### src/rtl/ram_pkg.sv
// rtl/ram_pkg.sv - shared FSM state type and default geometry for the row selector
package ram_pkg;

   typedef enum logic [1:0] {
      IDLE   = 2'd0,
      SINGLE = 2'd1,
      SCAN   = 2'd2,
      DONE   = 2'd3
   } state_t;

   localparam int DEF_AW   = 3;
   localparam int DEF_HOLD = 1;

endpackage

### src/rtl/onehot_dec.sv
// rtl/onehot_dec.sv - maps a row address to its physical row and decodes it one-hot
module onehot_dec #(
   parameter int AW      = 3,
   parameter int BIT_REV = 1
) (
   input  logic [AW-1:0]     index,
   output logic [2**AW-1:0]  onehot
);

   logic [AW-1:0] row;

   // Legacy arrays wire addr[0] to the decoder MSB, so the index is bit-reversed.
   always_comb begin
      row = index;
      if (BIT_REV != 0) begin
         for (int i = 0; i < AW; i++) begin
            row[i] = index[AW-1-i];
         end
      end
      onehot      = '0;
      onehot[row] = 1'b1;
   end

endmodule

### src/rtl/ram_row_select.sv
// rtl/ram_row_select.sv - single-row and full-array scan row select with per-row hold
module ram_row_select
   import ram_pkg::*;
#(
   parameter int AW      = DEF_AW,
   parameter int HOLD    = DEF_HOLD,
   parameter int BIT_REV = 1
) (
   input  logic              clk,
   input  logic              rst,
   input  logic              req,
   input  logic [AW-1:0]     addr,
   output logic              ready,
   input  logic              scan_start,
   output logic [2**AW-1:0]  sel,
   output logic              sel_valid,
   output logic              scan_busy,
   output logic              scan_done,
   output logic [AW-1:0]     cur_addr
);

   localparam int              RW     = 2**AW;
   localparam int              HW     = $clog2(HOLD + 1);
   localparam logic [HW-1:0]   HOLD_V = HW'(HOLD);
   localparam logic [AW-1:0]   LAST   = {AW{1'b1}};

   state_t          state;
   logic [HW-1:0]   hold_cnt;
   logic            hold_end;
   logic [AW-1:0]   next_idx;
   logic [RW-1:0]   next_sel;

   assign ready    = (state == IDLE) && !scan_start;
   assign hold_end = (hold_cnt == HOLD_V);

   // Address that will be current after this edge; decoded ahead so sel is a flop.
   always_comb begin
      next_idx = cur_addr;
      if (state == IDLE) begin
         next_idx = scan_start ? '0 : addr;
      end else if (state == SCAN && hold_end) begin
         next_idx = cur_addr + AW'(1);
      end
   end

   onehot_dec #(
      .AW      (AW),
      .BIT_REV (BIT_REV)
   ) u_dec (
      .index  (next_idx),
      .onehot (next_sel)
   );

   always_ff @(posedge clk or posedge rst) begin
      if (rst) begin
         state     <= IDLE;
         sel       <= '0;
         sel_valid <= 1'b0;
         scan_busy <= 1'b0;
         scan_done <= 1'b0;
         cur_addr  <= '0;
         hold_cnt  <= '0;
      end else begin
         case (state)
            IDLE: begin
               if (scan_start || req) begin
                  state     <= scan_start ? SCAN : SINGLE;
                  scan_busy <= scan_start;
                  cur_addr  <= next_idx;
                  sel       <= next_sel;
                  sel_valid <= 1'b1;
                  hold_cnt  <= HW'(1);
               end
            end
            SINGLE: begin
               if (hold_end) begin
                  state     <= IDLE;
                  sel       <= '0;
                  sel_valid <= 1'b0;
                  hold_cnt  <= '0;
               end else begin
                  hold_cnt <= hold_cnt + HW'(1);
               end
            end
            SCAN: begin
               if (!hold_end) begin
                  hold_cnt <= hold_cnt + HW'(1);
               end else if (cur_addr == LAST) begin
                  // Last row finished: no wrap, single DONE cycle follows.
                  state     <= DONE;
                  sel       <= '0;
                  sel_valid <= 1'b0;
                  scan_busy <= 1'b0;
                  scan_done <= 1'b1;
                  hold_cnt  <= '0;
               end else begin
                  cur_addr <= next_idx;
                  sel      <= next_sel;
                  hold_cnt <= HW'(1);
               end
            end
            DONE: begin
               scan_done <= 1'b0;
               state     <= IDLE;
            end
            default: state <= IDLE;
         endcase
      end
   end

endmodule
### config.mk
export PLATFORM = asap7
export DESIGN_NAME = ram_row_select
export DESIGN_NICKNAME = d
export VERILOG_FILES = /design/src/rtl/ram_pkg.sv /design/src/rtl/onehot_dec.sv /design/src/rtl/ram_row_select.sv
export SDC_FILE = /design/constraint.sdc
export NUM_CORES = 1
export LEC_CHECK = 0
export ABC_AREA = 1
export BUFFER_PORTS_ARGS = -buffer_cell BUFx3_ASAP7_75t_R
export CAP_MARGIN = 0
export CORE_MARGIN = 2.5
export CORE_UTILIZATION = 36
export CORNER = TC
export DETAILED_ROUTE_END_ITERATION = 10
export GPL_ROUTABILITY_DRIVEN = 0
export SYNTH_ARGS = -nofsm -noshare
export SYNTH_HDL_FRONTEND = slang
export SYNTH_SLANG_ARGS = --single-unit
### constraint.sdc
# times in ps, capacitances in fF
create_clock -name clk -period 250 [get_ports clk]
set_clock_uncertainty 15 [all_clocks]
set_input_delay 50 -clock clk [delete_from_list [all_inputs] [get_ports clk]]
set_output_delay 50 -clock clk [all_outputs]
set_load 2 [all_outputs]
### asap7_excerpts/config.mk
# From asap7/config.mk (excerpt)
# A value set with ?= is a default, which the design's own settings replace.
export DONT_USE_CELLS          = *x1p*_ASAP7* *xp*_ASAP7*
export DONT_USE_CELLS          += SDF* ICG*
export MIN_ROUTING_LAYER       ?= M2
export MIN_CLK_ROUTING_LAYER   ?= M4
export MAX_ROUTING_LAYER       ?= M7
### asap7_excerpts/tech.lef
# From asap7/lef/asap7_tech_1x_201209.lef (excerpt)
LAYER M1
  TYPE ROUTING ;
  DIRECTION VERTICAL ;
  PITCH 0.036 ;
  WIDTH 0.018 ;
END M1
LAYER M2
  TYPE ROUTING ;
  DIRECTION HORIZONTAL ;
  WIDTH 0.018 ;
  PITCH 0.045 0.036 ;
END M2
LAYER M3
  TYPE ROUTING ;
  DIRECTION VERTICAL ;
  PITCH 0.036 ;
  WIDTH 0.018 ;
END M3
LAYER M4
  TYPE ROUTING ;
  DIRECTION HORIZONTAL ;
  PITCH 0.048 ;
  WIDTH 0.024 ;
END M4
LAYER M5
  TYPE ROUTING ;
  DIRECTION VERTICAL ;
  PITCH 0.048 ;
  WIDTH 0.024 ;
END M5
LAYER M6
  TYPE ROUTING ;
  DIRECTION HORIZONTAL ;
  PITCH 0.064 ;
  WIDTH 0.032 ;
END M6
LAYER M7
  TYPE ROUTING ;
  DIRECTION VERTICAL ;
  PITCH 0.064 ;
  WIDTH 0.032 ;
  TYPE ROUTING ;
  DIRECTION VERTICAL ;
END M7
# From asap7/lef/asap7sc7p5t_28_R_1x_220121a.lef (excerpt)
SITE asap7sc7p5t
  CLASS CORE ;
  SIZE 0.054 BY 0.270 ;
END asap7sc7p5t
### asap7_excerpts/setRC.tcl
# From asap7/setRC.tcl (excerpt)
# kohm/um and fF/um, for estimates until the routed wires are extracted.
set_layer_rc -layer M2 -resistance 4.62311E-02 -capacitance 1.84542E-01
set_layer_rc -layer M3 -resistance 3.63251E-02 -capacitance 1.53955E-01
set_layer_rc -layer M4 -resistance 2.03083E-02 -capacitance 1.89434E-01
set_layer_rc -layer M5 -resistance 1.93005E-02 -capacitance 1.71593E-01
set_layer_rc -layer M6 -resistance 1.18619E-02 -capacitance 1.76146E-01
set_layer_rc -layer M7 -resistance 1.25311E-02 -capacitance 1.47030E-01
set_wire_rc -signal -resistance 3.23151E-02 -capacitance 1.73323E-01
set_wire_rc -clock -resistance 5.13971E-02 -capacitance 1.44549E-01
### asap7_excerpts/cells.lib
/* Excerpt of the cell library that the flow read, with its values unchanged. Cells: for some kinds
   of gate, the type with the most instances after synthesis of run 1. Some cells of the worst setup
   path after layout of run 1 are included. Some of that path's arcs have their delay table, in
   full. Further tables are examples, with their first few index points only. Units and nominal
   conditions, the same in each file, are given once. Other cells, attributes and tables are
   omitted. */
/* asap7/lib/NLDM/asap7sc7p5t_AO_RVT_TT_nldm_211120.lib.gz */
library (asap7sc7p5t_AO_RVT_TT_nldm_211120) {
  delay_model : table_lookup;
  capacitive_load_unit (1,ff);
  leakage_power_unit : "1pW";
  time_unit : "1ps";
  voltage_unit : "1V";
  nom_temperature : 25;
  nom_voltage : 0.7;
  operating_conditions (PVT_0P7V_25C) {
    process : 1;
    temperature : 25;
    voltage : 0.7;
  }
  cell (AOI21x1_ASAP7_75t_R) {
    area : 0.11664;
    leakage_power () {
      value : 126.959;
    }
    pin (Y) {
      direction : output;
      function : "(!A1 * !B) + (!A2 * !B)";
    }
    pin (A1) {
      direction : input;
      capacitance : 1.11252;
      rise_capacitance : 1.09883;
      fall_capacitance : 1.11252;
    }
    pin (A2) {
      direction : input;
      capacitance : 0.963289;
      rise_capacitance : 0.963289;
      fall_capacitance : 0.962465;
    }
    pin (B) {
      direction : input;
      capacitance : 1.13437;
      rise_capacitance : 1.13437;
      fall_capacitance : 1.1324;
    }
  }
}
/* asap7/lib/NLDM/asap7sc7p5t_INVBUF_RVT_TT_nldm_220122.lib.gz */
library (asap7sc7p5t_INVBUF_RVT_TT_nldm_211120) {
  lu_table_template (delay_template_7x7_x1) {
    variable_1 : input_net_transition;
    variable_2 : total_output_net_capacitance;
  }
  cell (BUFx3_ASAP7_75t_R) {
    area : 0.08748;
    pin (Y) {
      direction : output;
      function : "A";
      timing () {
        related_pin : "A";
        timing_sense : positive_unate;
        timing_type : combinational;
        cell_fall (delay_template_7x7_x1) {
          index_1 ("5, 10, 20, 40, 80, 160, 320");
          index_2 ("1.44, 2.88, 5.76, 11.52, 23.04, 46.08, 92.16");
          values ( \
            "16.6395, 18.8667, 22.6254, 29.2754, 41.9648, 67.0208, 116.975", \
            "18.3329, 20.5664, 24.3236, 30.9962, 43.6936, 68.7655, 118.733", \
            "22.0225, 24.2364, 27.9728, 34.4761, 47.1618, 72.2073, 122.171", \
            "28.2286, 30.5576, 34.4179, 41.1153, 53.6814, 78.6843, 128.637", \
            "36.802, 39.3076, 43.3931, 50.3196, 63.009, 88.0221, 137.98", \
            "48.5232, 51.374, 55.7983, 62.9923, 75.8811, 100.929, 150.946", \
            "64.3952, 67.6884, 72.6856, 80.5673, 93.6845, 118.575, 168.232" \
          );
        }
      }
    }
    pin (A) {
      direction : input;
      capacitance : 0.62959;
      rise_capacitance : 0.62959;
      fall_capacitance : 0.629566;
    }
  }
  cell (INVx1_ASAP7_75t_R) {
    area : 0.04374;
    leakage_power () {
      value : 51.1588;
    }
    pin (Y) {
      direction : output;
      function : "!A";
    }
    pin (A) {
      direction : input;
      capacitance : 0.619928;
      rise_capacitance : 0.619928;
      fall_capacitance : 0.619647;
    }
  }
}
/* asap7/lib/NLDM/asap7sc7p5t_OA_RVT_TT_nldm_211120.lib.gz */
library (asap7sc7p5t_OA_RVT_TT_nldm_211120) {
  cell (OAI21x1_ASAP7_75t_R) {
    area : 0.11664;
    leakage_power () {
      value : 140.085;
    }
    pin (Y) {
      direction : output;
      function : "(!A1 * !A2) + (!B)";
    }
    pin (A1) {
      direction : input;
      capacitance : 1.1124;
      rise_capacitance : 1.1124;
      fall_capacitance : 1.09705;
    }
    pin (A2) {
      direction : input;
      capacitance : 0.952497;
      rise_capacitance : 0.952497;
      fall_capacitance : 0.952422;
    }
    pin (B) {
      direction : input;
      capacitance : 1.25069;
      rise_capacitance : 1.24855;
      fall_capacitance : 1.25069;
    }
  }
}
/* asap7/lib/NLDM/asap7sc7p5t_SEQ_RVT_TT_nldm_220123.lib */
library (asap7sc7p5t_SEQ_RVT_TT_nldm_220123) {
  lu_table_template (delay_template_7x7) {
    variable_1 : input_net_transition;
    variable_2 : total_output_net_capacitance;
  }
  power_lut_template (passive_power_template_7x1) {
    variable_1 : input_transition_time;
  }
  cell (DFFASRHQNx1_ASAP7_75t_R) {
    area : 0.37908;
    leakage_power () {
      value : 288.555;
    }
    pin (QN) {
      direction : output;
      function : "IQN";
      timing () {
        related_pin : "CLK";
        timing_sense : non_unate;
        timing_type : rising_edge;
        cell_fall (delay_template_7x7) {
          index_1 ("5, 10, 20, 40, 80, 160, 320");
          index_2 ("0.72, 1.44, 2.88, 5.76, 11.52, 23.04, 46.08");
          values ( \
            "52.3163, 58.133, 67.2161, 80.6453, 102.26, 141.037, 216.121", \
            "54.0278, 59.8579, 68.9454, 82.3745, 103.994, 142.767, 217.848", \
            "57.3852, 63.2169, 72.3062, 85.7377, 107.359, 146.133, 221.215", \
            "63.0432, 68.8819, 77.9739, 91.4094, 113.046, 151.79, 226.828", \
            "71.2421, 77.1001, 86.1947, 99.6339, 121.274, 160.028, 235.072", \
            "82.509, 88.3227, 97.4044, 110.844, 132.466, 171.227, 246.26", \
            "97.6352, 103.419, 112.47, 125.896, 147.549, 186.348, 261.403" \
          );
        }
      }
    }
    pin (CLK) {
      direction : input;
      capacitance : 0.462899;
      rise_capacitance : 0.462899;
      fall_capacitance : 0.461096;
      internal_power () {
        when : "(!D * !RESETN * !SETN * !QN)";
        rise_power (passive_power_template_7x1) {
          index_1 ("5, 10, 20");
          values ( \
            "0.267014, 0.264108, 0.259228" \
          );
        }
      }
    }
    pin (D) {
      direction : input;
      capacitance : 0.561679;
      rise_capacitance : 0.561679;
      fall_capacitance : 0.558755;
    }
    pin (RESETN) {
      direction : input;
      capacitance : 0.73979;
      rise_capacitance : 0.73979;
      fall_capacitance : 0.737324;
    }
    pin (SETN) {
      direction : input;
      capacitance : 1.07945;
      rise_capacitance : 1.07724;
      fall_capacitance : 1.07945;
    }
    ff (IQN,IQNN) {
      clear : "!SETN";
      clocked_on : "CLK";
      next_state : "!D";
      preset : "!RESETN";
    }
  }
}
/* asap7/lib/NLDM/asap7sc7p5t_SIMPLE_RVT_TT_nldm_211120.lib.gz */
library (asap7sc7p5t_SIMPLE_RVT_TT_nldm_211120) {
  lu_table_template (delay_template_7x7_x1) {
    variable_1 : input_net_transition;
    variable_2 : total_output_net_capacitance;
  }
  cell (NAND2x1_ASAP7_75t_R) {
    area : 0.08748;
    leakage_power () {
      value : 91.2355;
    }
    pin (Y) {
      direction : output;
      function : "(!A) + (!B)";
    }
    pin (A) {
      direction : input;
      capacitance : 0.990183;
      rise_capacitance : 0.990183;
      fall_capacitance : 0.953971;
    }
    pin (B) {
      direction : input;
      capacitance : 0.990331;
      rise_capacitance : 0.988843;
      fall_capacitance : 0.990331;
    }
  }
  cell (NAND2x2_ASAP7_75t_R) {
    area : 0.1458;
    pin (Y) {
      direction : output;
      function : "(!A) + (!B)";
      timing () {
        related_pin : "B";
        timing_sense : negative_unate;
        timing_type : combinational;
        cell_rise (delay_template_7x7_x1) {
          index_1 ("5, 10, 20, 40, 80, 160, 320");
          index_2 ("1.44, 2.88, 5.76, 11.52, 23.04, 46.08, 92.16");
          values ( \
            "8.55846, 11.6375, 17.5814, 29.141, 52.0179, 97.6616, 188.907", \
            "10.295, 13.3457, 19.2224, 30.8196, 53.7091, 99.3381, 190.594", \
            "13.4508, 16.9193, 22.8014, 34.3481, 57.3793, 103.087, 194.19", \
            "17.9853, 22.6464, 30.0821, 42.0118, 64.8345, 110.384, 201.503", \
            "24.4276, 30.8978, 40.9095, 56.0028, 79.8764, 125.16, 216.191", \
            "33.6499, 42.5444, 56.2274, 77.4247, 108.551, 155.981, 247.081", \
            "47.8284, 59.1631, 78.1231, 107.036, 149.713, 212.42, 307.624" \
          );
        }
      }
    }
    pin (A) {
      direction : input;
      capacitance : 1.92205;
      rise_capacitance : 1.92205;
      fall_capacitance : 1.84754;
    }
    pin (B) {
      direction : input;
      capacitance : 2.03952;
      rise_capacitance : 2.03814;
      fall_capacitance : 2.03952;
    }
  }
}
== After elaboration in Yosys (flattened, before gate mapping) ==
Cells that the tools add are included.

* Eq/ne operators: 9
* Magnitude comparators: 2
* Reductions and logical operators: 16
* Muxes and demuxes: 34
* Add/sub/neg operators: 2

{| class="wikitable"
|+ Operators by type and width
! cell !! number
|-
| $mux W8 || 4
|-
| $pmux W8 S3 || 1
|-
| $mux W3 || 6
|-
| $reduce_and A4 Y1 || 4
|-
| $mux W1 || 11
|-
| $mux W2 || 5
|-
| $pmux W2 S4 || 1
|-
| $ne A2 B2 Y1 const B || 3
|-
| $pmux W1 S3 || 2
|-
| $pmux W3 S2 || 1
|-
| $reduce_and A5 Y1 || 1
|-
| $eq A2 B2 Y1 const B || 2
|-
| $lt A3 B4 Y1 const B || 1
|-
| $ne A2 B1 Y1 const B || 2
|-
| $pmux W1 S2 || 2
|-
| $reduce_bool A2 Y1 || 2
|-
| $add A3 B1 Y3 const B || 1
|-
| $demux W1 S3 || 1
|-
| $eq A3 B3 Y1 const B || 1
|-
| $ge A3 B1 Y1 const B || 1
|-
| $logic_and A1 B1 Y1 || 3
|-
| $reduce_and A3 Y1 || 1
|-
| $reduce_bool A3 Y1 || 1
|-
| $eq A2 B1 Y1 const B || 1
|-
| 5 further kinds || 5
|}

* Input port bits: 7
* Register bits after elaboration: 17
* Logic and storage cells: 70

== Longest topological paths before layout ==
Gate-level depths: netlist of run 1.

* Depth in word-level cells: 11
* Mapped depth: 8
* Depth with buffers taken out: 7

== By module ==
Synthesis of run 1 repeated with hierarchy kept, for this count alone.

* Cell total of the unflattened synthesis: 146
* Area, all modules: 19.552 um2

{| class="wikitable"
|+ By module, submodules not included
! module !! area an instance (um2) !! times used !! cells an instance
|-
| ram_row_select || 17.642 || 1 || 131
|-
| onehot_dec || 1.910 || 1 || 15
|}

== Worst setup path after synthesis of run 1 ==
OpenSTA, ideal clock, no wires.

* Kind: reg2reg
* Start: reg state[0]
* End: reg sel[3]
* Slack: -8.7 ps
* Clock period less this slack: 258.7 ps
* Stages on the path, launching flop included: 8
* Required time: 206.7 ps
* Path buffers: 1
* Library setup time: 28.3 ps
* Arrival time: 215.4 ps
* Path through: DFFASRHQNx1 -> BUFx6f -> INVx5 -> NOR2x1 -> AND2x4 -> NOR2x2 -> OAI21x1 -> OAI21x1

* Word-level cells in the longest chain between the ends: 11
* Elaborated cells on any way between the ends: 20
* Classes of those cells: 2 x order compare; 5 x eq/ne; 8 x mux; 5 x reduce/logical

{| class="wikitable"
|+ Ends and longest elaborated chain
! element !! line !! RTL
|-
| start: declaration || ram_row_select.sv:27 || <nowiki>state_t state;</nowiki>
|-
| start signal: assignment || ram_row_select.sv:67 || <nowiki>state <= scan_start ? SCAN : SINGLE;</nowiki>
|-
| $eq A2 B2 Y1 || ram_row_select.sv:41, ram_row_select.sv:64 ||
|-
| $logic_and A1 B1 Y1 || ram_row_select.sv:41 || <nowiki>end else if (state == SCAN && hold_end) begin</nowiki>
|-
| $mux W3 || ram_row_select.sv:41 ||
|-
| $mux W3 || ram_row_select.sv:39 || <nowiki>if (state == IDLE) begin</nowiki>
|-
| $lt A3 B4 Y1 (implied by the code) or $ge A3 B1 Y1 (tied branches) || onehot_dec.sv:21 || <nowiki>onehot[row] = 1'b1;</nowiki>
|-
| $logic_and A1 B1 Y1 (implied by the code) || onehot_dec.sv:21 ||
|-
| $mux W1 (implied by the code) || onehot_dec.sv:21 ||
|-
| $demux W1 S3 || onehot_dec.sv:21 ||
|-
| $mux W8 || ram_row_select.sv:88 || <nowiki>end else if (cur_addr == LAST) begin</nowiki>
|-
| $mux W8 || ram_row_select.sv:86 || <nowiki>if (!hold_end) begin</nowiki>
|-
| $pmux W8 S3 || ram_row_select.sv:64 || <nowiki>case (state)</nowiki>
|-
| end signal: assignment || ram_row_select.sv:70 || <nowiki>sel <= next_sel;</nowiki>
|-
| end signal: assignment || ram_row_select.sv:98 || <nowiki>sel <= next_sel;</nowiki>
|-
| end: declaration || ram_row_select.sv:15 || <nowiki>output logic [2**AW-1:0] sel,</nowiki>
|}

Several ways; a longest one is shown, not always the timed one. The select of a mux whose other input is x is not followed.
A chain may end at the register's enable or synchronous reset.

== Worst setup path in the final report of run 1 ==
* Start: reg state[1]
* End: out ready

* Word-level cells in the longest chain between the ends: 2

{| class="wikitable"
|+ Ends and longest elaborated chain
! element !! line !! RTL
|-
| $logic_not A2 Y1 || ram_row_select.sv:33 || <nowiki>assign ready = (state == IDLE) && !scan_start;</nowiki>
|-
| $logic_and A1 B1 Y1 || ram_row_select.sv:33 ||
|-
| end: declaration || ram_row_select.sv:13 || <nowiki>output logic ready,</nowiki>
|}

Every way passes these cells.

== Use of the excerpt's cells after synthesis of run 1 ==
{| class="wikitable"
|+ Instances and area
! library cell !! number !! total area (um2)
|-
| OAI21x1 || 28 || 3.266
|-
| INVx1 || 21 || 0.919
|-
| DFFASRHQNx1 || 17 || 6.444
|-
| AOI21x1 || 12 || 1.400
|-
| NAND2x1 || 11 || 0.962
|-
| NAND2x2 || 2 || 0.292
|-
| BUFx3 || 1 || 0.087
|-
| types not in the excerpt (20) || 37 || 4.068
|-
| total || 129 || 17.438
|}

== Cell delays on the worst setup path of the routed design of run 1 ==
Extracted parasitics: loads include the wires, and delays are computed at the effective capacitance, not at the whole load.

* Kind: reg2out
* Clock arrival at the launching flip-flop: 47.0 ps

{| class="wikitable"
|+ Arcs
! library cell !! timing arc !! edge in and out !! wire delay to the input (ps) !! input slew (ps) !! fanout !! output load (fF) !! cell delay (ps)
|-
| DFFASRHQNx1 || CLK to QN || rise to fall || 0.0 || 33.7 || 2 || 1.61 || 68.1
|-
| BUFx3 || A to Y || fall to fall || 0.1 || 29.1 || 2 || 3.04 || 27.2
|-
| AND2x4 || B to Y || fall to fall || 0.2 || 12.2 || 2 || 3.13 || 20.9
|-
| NAND2x2 || B to Y || fall to rise || 0.4 || 10.4 || 2 || 2.15 || 11.8
|-
| INVx2 || A to Y || rise to fall || 0.3 || 24.2 || 2 || 2.24 || 12.2
|-
| BUFx6f || A to Y || fall to fall || 0.2 || 13.6 || 1 || 2.51 || 18.6
|}

* Arrival time: 207.3 ps
* Required time: 185.0 ps
* Slack: -22.3 ps

==> results of run 1 <==
[cells in the final DEF (no fill, tap or decap), types with 2 or more instances in the layout]
cell                     netlist  routed
NAND2x1_ASAP7_75t_R           11       8
NOR3x1_ASAP7_75t_R             4       2
AND2x4_ASAP7_75t_R             2       2
AO21x1_ASAP7_75t_R             2       2
OAI21x1_ASAP7_75t_R           28      28
AND2x2_ASAP7_75t_R             2       2
NAND2x2_ASAP7_75t_R            2       6
BUFx2_ASAP7_75t_R              1       3
AND3x1_ASAP7_75t_R             4       3
AOI21x1_ASAP7_75t_R           12      12
BUFx3_ASAP7_75t_R              1      48
INVx4_ASAP7_75t_R              0       2
DFFASRHQNx1_ASAP7_75t_R       17      17
NOR2x1_ASAP7_75t_R             7       3
INVx1_ASAP7_75t_R             21      17
TIEHIx1_ASAP7_75t_R            1      17
NOR2x2_ASAP7_75t_R             1       5
NOR3x2_ASAP7_75t_R             0       2
BUFx6f_ASAP7_75t_R             2       7
INVx2_ASAP7_75t_R              1       3
[stage by stage]
stage               hold WS (ps)  setup WS (ps)  area (um2)
floorplan                  39.75         -4.741       18.44
global placement           41.55         -5.027       23.24
detailed placement         41.87         -11.66       23.24
CTS                        5.313         -21.57       25.85
global route               5.883         -28.25       26.21
finish                     5.983         -22.34       26.21
[cells by family after synthesis]
group | count (synthesis) | synth area share, %
compound gates | 46 | 31.02
simple gates | 37 | 22.32
buf+inv | 28 | 9.448
flops | 17 | 36.96
other cells | 1 | 0.2508
[registers in the layout, summed over array words and instances, names as in the netlist]
| name | flops |
|---|---|
| scan_done | 1 |
| sel | 8 |
| hold_cnt | 1 |
| state | 2 |
| scan_busy | 1 |
| sel_valid | 1 |
| cur_addr | 3 |
[report_power, final]
group	leakage [nW]	switching, mW	internal [mW]	total, mW
clock	0.307	0.0301	0.0144	0.0445
combinational	17.3	0.361	0.286	0.647
sequential	2.77	0.0165	0.121	0.137
total	20.4	0.408	0.422	0.829
[routing by layer]
| layer | GRT usage (%) | part of all wire (%) |
|---|---|---|
| M4 | 1.517 | 7.2 |
| M6 | 0 | 0 |
| M2 | 7.544 | 36 |
| M7 | 0 | 0 |
| M5 | 1.257 | 3.6 |
| M3 | 8.177 | 53 |
[area by class of cell]
| class | instances | area (um2) |
|---|---|---|
| multi-input cells | 84 | 10.38 |
| flip-flops and latches | 17 | 6.444 |
| repair buffers | 56 | 5.482 |
| clock buffers | 3 | 0.2187 |
| tie cells | 17 | 0.7436 |
| inverters | 23 | 1.400 |
| clock inverters | 1 | 0.08748 |
| fillers | 257 | 20.44 |
| well taps | 50 | 1.458 |
[Yosys cell counts]
master / n / area [um2]
AND2x2_ASAP7_75t_R: 2 / 0.1750
AND2x4_ASAP7_75t_R: 2 / 0.2916
AND3x1_ASAP7_75t_R: 4 / 0.3499
AO21x1_ASAP7_75t_R: 2 / 0.1750
AOI211x1_ASAP7_75t_R: 1 / 0.1750
AOI21x1_ASAP7_75t_R: 12 / 1.400
AOI22x1_ASAP7_75t_R: 1 / 0.1458
BUFx2_ASAP7_75t_R: 1 / 0.07290
BUFx3_ASAP7_75t_R: 1 / 0.08748
BUFx5_ASAP7_75t_R: 1 / 0.1166
BUFx6f_ASAP7_75t_R: 2 / 0.2916
DFFASRHQNx1_ASAP7_75t_R: 17 / 6.444
INVx1_ASAP7_75t_R: 21 / 0.9185
INVx2_ASAP7_75t_R: 1 / 0.05832
INVx5_ASAP7_75t_R: 1 / 0.1021
NAND2x1_ASAP7_75t_R: 11 / 0.9623
NAND2x2_ASAP7_75t_R: 2 / 0.2916
NAND3x1_ASAP7_75t_R: 1 / 0.1604
NOR2x1_ASAP7_75t_R: 7 / 0.6124
NOR2x2_ASAP7_75t_R: 1 / 0.1458
NOR3x1_ASAP7_75t_R: 4 / 0.6415
OA21x2_ASAP7_75t_R: 1 / 0.1021
OAI21x1_ASAP7_75t_R: 28 / 3.266
OAI22x1_ASAP7_75t_R: 1 / 0.1458
OR2x2_ASAP7_75t_R: 1 / 0.08748
OR3x1_ASAP7_75t_R: 2 / 0.1750
TIEHIx1_ASAP7_75t_R: 1 / 0.04374
[worst paths after layout]
check | cells after the start | slack [ps] | end
min in group asynchronous | 2 | 16 | sel[4]
worst max-delay path | 5 | -22 | ready
max in group asynchronous | 2 | 176 | scan_done
worst min-delay path | 2 | 6 | state[1]
worst min register to register | 1 | 39 | scan_done
worst max register to register | 8 | -18 | sel[3]
[what timing repair did]
item | in CTS | in global routing
pin swaps | 10 | 10
cloned | 1 | 0
setup endpoints to repair | 16 | 17
gates resized for setup | 26 | 2
endpoints found under the hold margin | 0 | 0
setup buffers | 10 | 5
[worst max-delay path, cell delays in order, from the launching register on]
cell and delay (ps):
DFFASRHQNx1_ASAP7_75t_R 68, BUFx3_ASAP7_75t_R 27, AND2x4_ASAP7_75t_R 21, NAND2x2_ASAP7_75t_R 12
INVx2_ASAP7_75t_R 12, BUFx6f_ASAP7_75t_R 19
==> reports/metrics.cfg, run 1 <==
[layout]
drive_gt1_share_pct = 43.78
final_cells = 251
post_layout_nets = 209
layout_area_overhead_pct = 50.33
insertedDiodeCount = 0
finalCoreUtilization_pct = 56.19

[synth]
syn-instance-count = 129
yosysWarnings = 1
post_synth_instance_area_um2 = 17.44
yosys.cell_types.count = 27
ys_seq_area_share_pct = 36.96
number_of_register_bits_inferred_by_synthesis = 17
avgSynthCellArea_um2 = 0.1352

[run]
drv_cap = 0

[floorplanning]
initial_core_util_pct = 37.38
die_width_um = 11.96
core_um2 = 46.66
die_y_um = 11.96
design.die.area_um2 = 143.0
row_count = 25
top_level_ports = 22

[detailed_routing]
routed_wl_um = 419
wl_per_cell_um = 1.669
drt_pass1_iterations = 4
m3_routed_wl_um = 222
drt_drc_violations_left = 0
dr_total_vias = 1361
vias_per_cell = 5.422
drt.antenna.violating_nets = 0
drt-initial-drc-count = 19
route.m4.wl_um = 30
drt-m2-wl_um = 149

[grt]
grt_max_degree = 18
global_route.overflow_total = 0
globalRouteTotalUtil_pct = 3.832
wire_length_of_the_first_global_routing_pass_um = 678
grt_pass1_vias = 1346

[setup_path]
critical_path.reg2reg.startpoint = state[1]
critical_path.startpoint = state[1]
cp.arrival_ps = 207
cp-end-kind = output pin
cp-start-kind = register
critPathMaxFanout = 2
worst-setup-path-type = reg -> out
worst-endpoint-required_ps = 185

[pwr]
peakVddDrop_uv = 5612
total_leakage_power_nw = 20.42
power_density_mw_per_mm2 = 31640
p_total_mw = 0.8295

[outcome]
violations = negative setup slack
run_status = finished with violations

[clocking]
worstSkewPairLatency_ps = 48
cts.sinks = 17
clk_root_buffer_cell = BUFx2_ASAP7_75t_R
cts_tree = built
cts_hold_fix_bufs = 0
cts-buffers-inserted = 3
clk_path_buf_depth = 2
path_clk_slew_ps = 34
htree_num_levels = 1

[timing]
finalSetupTns_ps = -174.6
worst_slack_ps = -22.34
setup_viol = 14
final-hold-violation-count = 0
timing_max_transition_violations_final = 0
slew_headroom_pct = 53.10
final.min_clock_period_ps = 272.3
worst_pin_slew_ps = 150.1
final.period_utilization_pct = 108.9
max_clock_freq_mhz = 3672
rsz0062_at_grt = true

[placed_design]
port_buffers = 21
dpl.cell_count = 232
dp.final_hpwl_um = 324.8

[min_path]
min-delay-start = scan_start
hp-class = in -> reg

(Power assumes the default switching activity.)
==> run 2: changes to the inputs <==
Settings changed: TNS_END_PERCENT set to 20.
==> run 2 against run 1 <==
Compared with the run above: the flow still finishes with violations (negative setup slack); sequential power increased by 4%; flip-flop and latch count unchanged; combinational power decreased by 13%; global-route usage decreased by 0.51 points; critical path depth decreased by 1; clock power decreased by 1%; power decreased by 9.6%; core utilization decreased by 3.6 points; register-to-register slack improved by 11 ps; hold slack improved by 0.19 ps; wire length decreased by 13%; cell count decreased by 2.4%; critical endpoint unchanged; highest routed layer unchanged.
==> reports/metrics.cfg, run 2 (synthesized netlist as in run 1, its figures left out) <==
[outcome]
run_status = finished with violations
violations = negative setup slack

[timing]
worst_pin_slew_ps = 149.2  ; -0.8877 ps
final.min_clock_period_ps = 258.8  ; -13.58 ps
slew_headroom_pct = 53.38  ; +0.28 points
final.period_utilization_pct = 103.5  ; -5.4 points
finalSetupTns_ps = -77.31  ; +97.27 ps
max_clock_freq_mhz = 3865  ; +5.2%
worst_slack_ps = -8.755  ; +13.58 ps
fin_worst_hold_slack_ps = 6.173  ; +0.1898 ps
final-hold-violation-count = 0  ; unchanged
timing_max_transition_violations_final = 0  ; unchanged
rsz0062_at_grt = true
setup_viol = 15  ; +1

[setup_path]
cp-start-kind = register
critical_path.startpoint = state[0]
worst-endpoint-required_ps = 185  ; about the same
slowest_stage = DFFASRHQNx1_ASAP7_75t_R
critical_path.n_buffers_inverters = 2  ; -1
worstSetupPathDepth = 4  ; -1
critical_path.cell_chain = AND2x4, NAND2x2, INVx2, BUFx6f
reg2reg_to = sel_valid
max_stage_delay_on_crit_path_ps = 74  ; +6 ps
cp.arrival_ps = 194  ; -14 ps
critPathMaxFanout = 2  ; unchanged
worst-setup-path-type = reg -> out
worstSetupEndpoint = ready
worst-r2r-cell-count = 6  ; -2
setup.reg_to_reg.worst_slack_ps = -7  ; +11 ps
cp_top_family = flip-flops
cp-end-kind = output pin
critical_path.reg2reg.startpoint = state[1]

[pwr]
share_comb_of_total_power_pct = 75.3  ; -2.8 points
power_density_mw_per_mm2 = 30540  ; -3.5%
cell_internal_power_dissipation_mw = 0.3776  ; -10%
fraction_of_power_spent_switching_nets_pct = 49.64  ; +0.47 points
seq_power_share_pct = 18.9  ; +2.3 points
clock_power_share_pct = 5.9  ; +0.5 points
peakVddDrop_uv = 5684  ; +1.3%
switching_pwr_mw = 0.3722  ; -8.7%
p_total_mw = 0.7498  ; -9.6%
total_leakage_power_nw = 18.50  ; -9.4%

[detailed_routing]
dr_total_vias = 1287  ; -5.4%
drt-initial-drc-count = 6  ; -13
drt_pass1_iterations = 3  ; -1
wl_per_cell_um = 1.490  ; -11%
drt.antenna.violating_nets = 0  ; unchanged
vias_per_cell = 5.253  ; -3.1%
routed_wl_um = 365  ; -13%
drt_drc_violations_left = 0  ; unchanged

[layout]
biggestRegsByFlops = sel x8, cur_addr x3, state x2
drive_gt1_share_pct = 39.49  ; -4.3 points
layout.cell_area.non_filler_um2 = 24.55  ; -6.3%
final_common_cell = BUFx3_ASAP7_75t_R
most_flop_heavy_register = sel
post_layout_nets = 203  ; -2.9%
final_cells = 245  ; -2.4%
layout_area_overhead_pct = 40.80
largest_register_ffs = 8  ; unchanged
insertedDiodeCount = 0  ; unchanged
layout_common_cells = BUFx3_ASAP7_75t_R, OAI21x1_ASAP7_75t_R, INVx1_ASAP7_75t_R, DFFASRHQNx1_ASAP7_75t_R, TIEHIx1_ASAP7_75t_R
finalCoreUtilization_pct = 52.63  ; -3.6 points

[clocking]
cts_hold_fix_bufs = 0  ; unchanged
cts-buffers-inserted = 3  ; unchanged
cts_tree = built
path_clk_slew_ps = 35  ; about the same
htree_num_levels = 1  ; unchanged
clk_root_buffer_cell = BUFx2_ASAP7_75t_R
clk_path_buf_depth = 2  ; unchanged
worstSkewPairLatency_ps = 47  ; about the same
cts.sinks = 17  ; unchanged

[floorplanning]
design.die.area_um2 = 143.0  ; unchanged
die_width_um = 11.96  ; unchanged
die_y_um = 11.96  ; unchanged
row_count = 25  ; unchanged
core_um2 = 46.66  ; unchanged
initial_core_util_pct = 37.38  ; unchanged
top_level_ports = 22  ; unchanged

[grt]
global_route.overflow_total = 0  ; unchanged
wire_length_of_the_first_global_routing_pass_um = 610  ; -10%
grt_max_degree = 18  ; unchanged
grt_pass1_vias = 1276  ; -5.2%
globalRouteTotalUtil_pct = 3.322  ; -0.51 points

[placed_design]
placed_cell_area_um2 = 23.31  ; +0.31%
dp.final_hpwl_um = 307.5  ; -5.3%
pre_cts_ws_ps = -11.05  ; +0.6118 ps
port_buffers = 21  ; unchanged
dpl.cell_count = 235  ; +1.3%

[min_path]
hold_path_depth = 2  ; unchanged
hp-class = in -> reg

[run]
drv_cap = 0  ; unchanged

-- run 2: what timing repair did --
action,in CTS,in global routing
gates resized for setup,11,1
setup buffers,7,1
endpoints found under the hold margin,0,0
setup endpoints to repair,18,17
pin swaps,4,1
-- run 2: per-layer routing --
metal  GRT usage (%)  routed length [um]  up-vias
M7                 0                   0        -
M6                 0                   0        0
M5            0.9357                  13        0
M4             1.975                  32       11
M3             6.416                 172       42
M2             6.872                 146      704
M1                 -                   -      530
-- run 2: worst min-delay path by stage --
stage	from	end	slack, ps
after floorplan	sel_valid	sel_valid	40
after CTS	scan_start	state[1]	6
after global routing	scan_start	state[1]	3
after detailed placement	sel_valid	sel_valid	42
after global placement	scan_done	scan_done	42
final	scan_start	state[1]	6
-- run 2: area by class of cell --
class                   count  area, um2
flip-flops and latches     17      6.444
inverters                  23      1.152
well taps                  50      1.458
clock buffers               3     0.2187
repair buffers             51      4.636
multi-input cells          83      9.812
clock inverters             1    0.08748
fillers                   269      22.10
tie cells                  17     0.7436
-- run 2: power groups by stage --
stage,combinational [mW],sequential (mW),clock [mW]
floorplan,0.386,0.142,0
global placement,0.529,0.146,0
detailed placement,0.532,0.147,0
CTS,0.580,0.141,0.0447
global route,0.595,0.144,0.0477
finish,0.564,0.142,0.0440
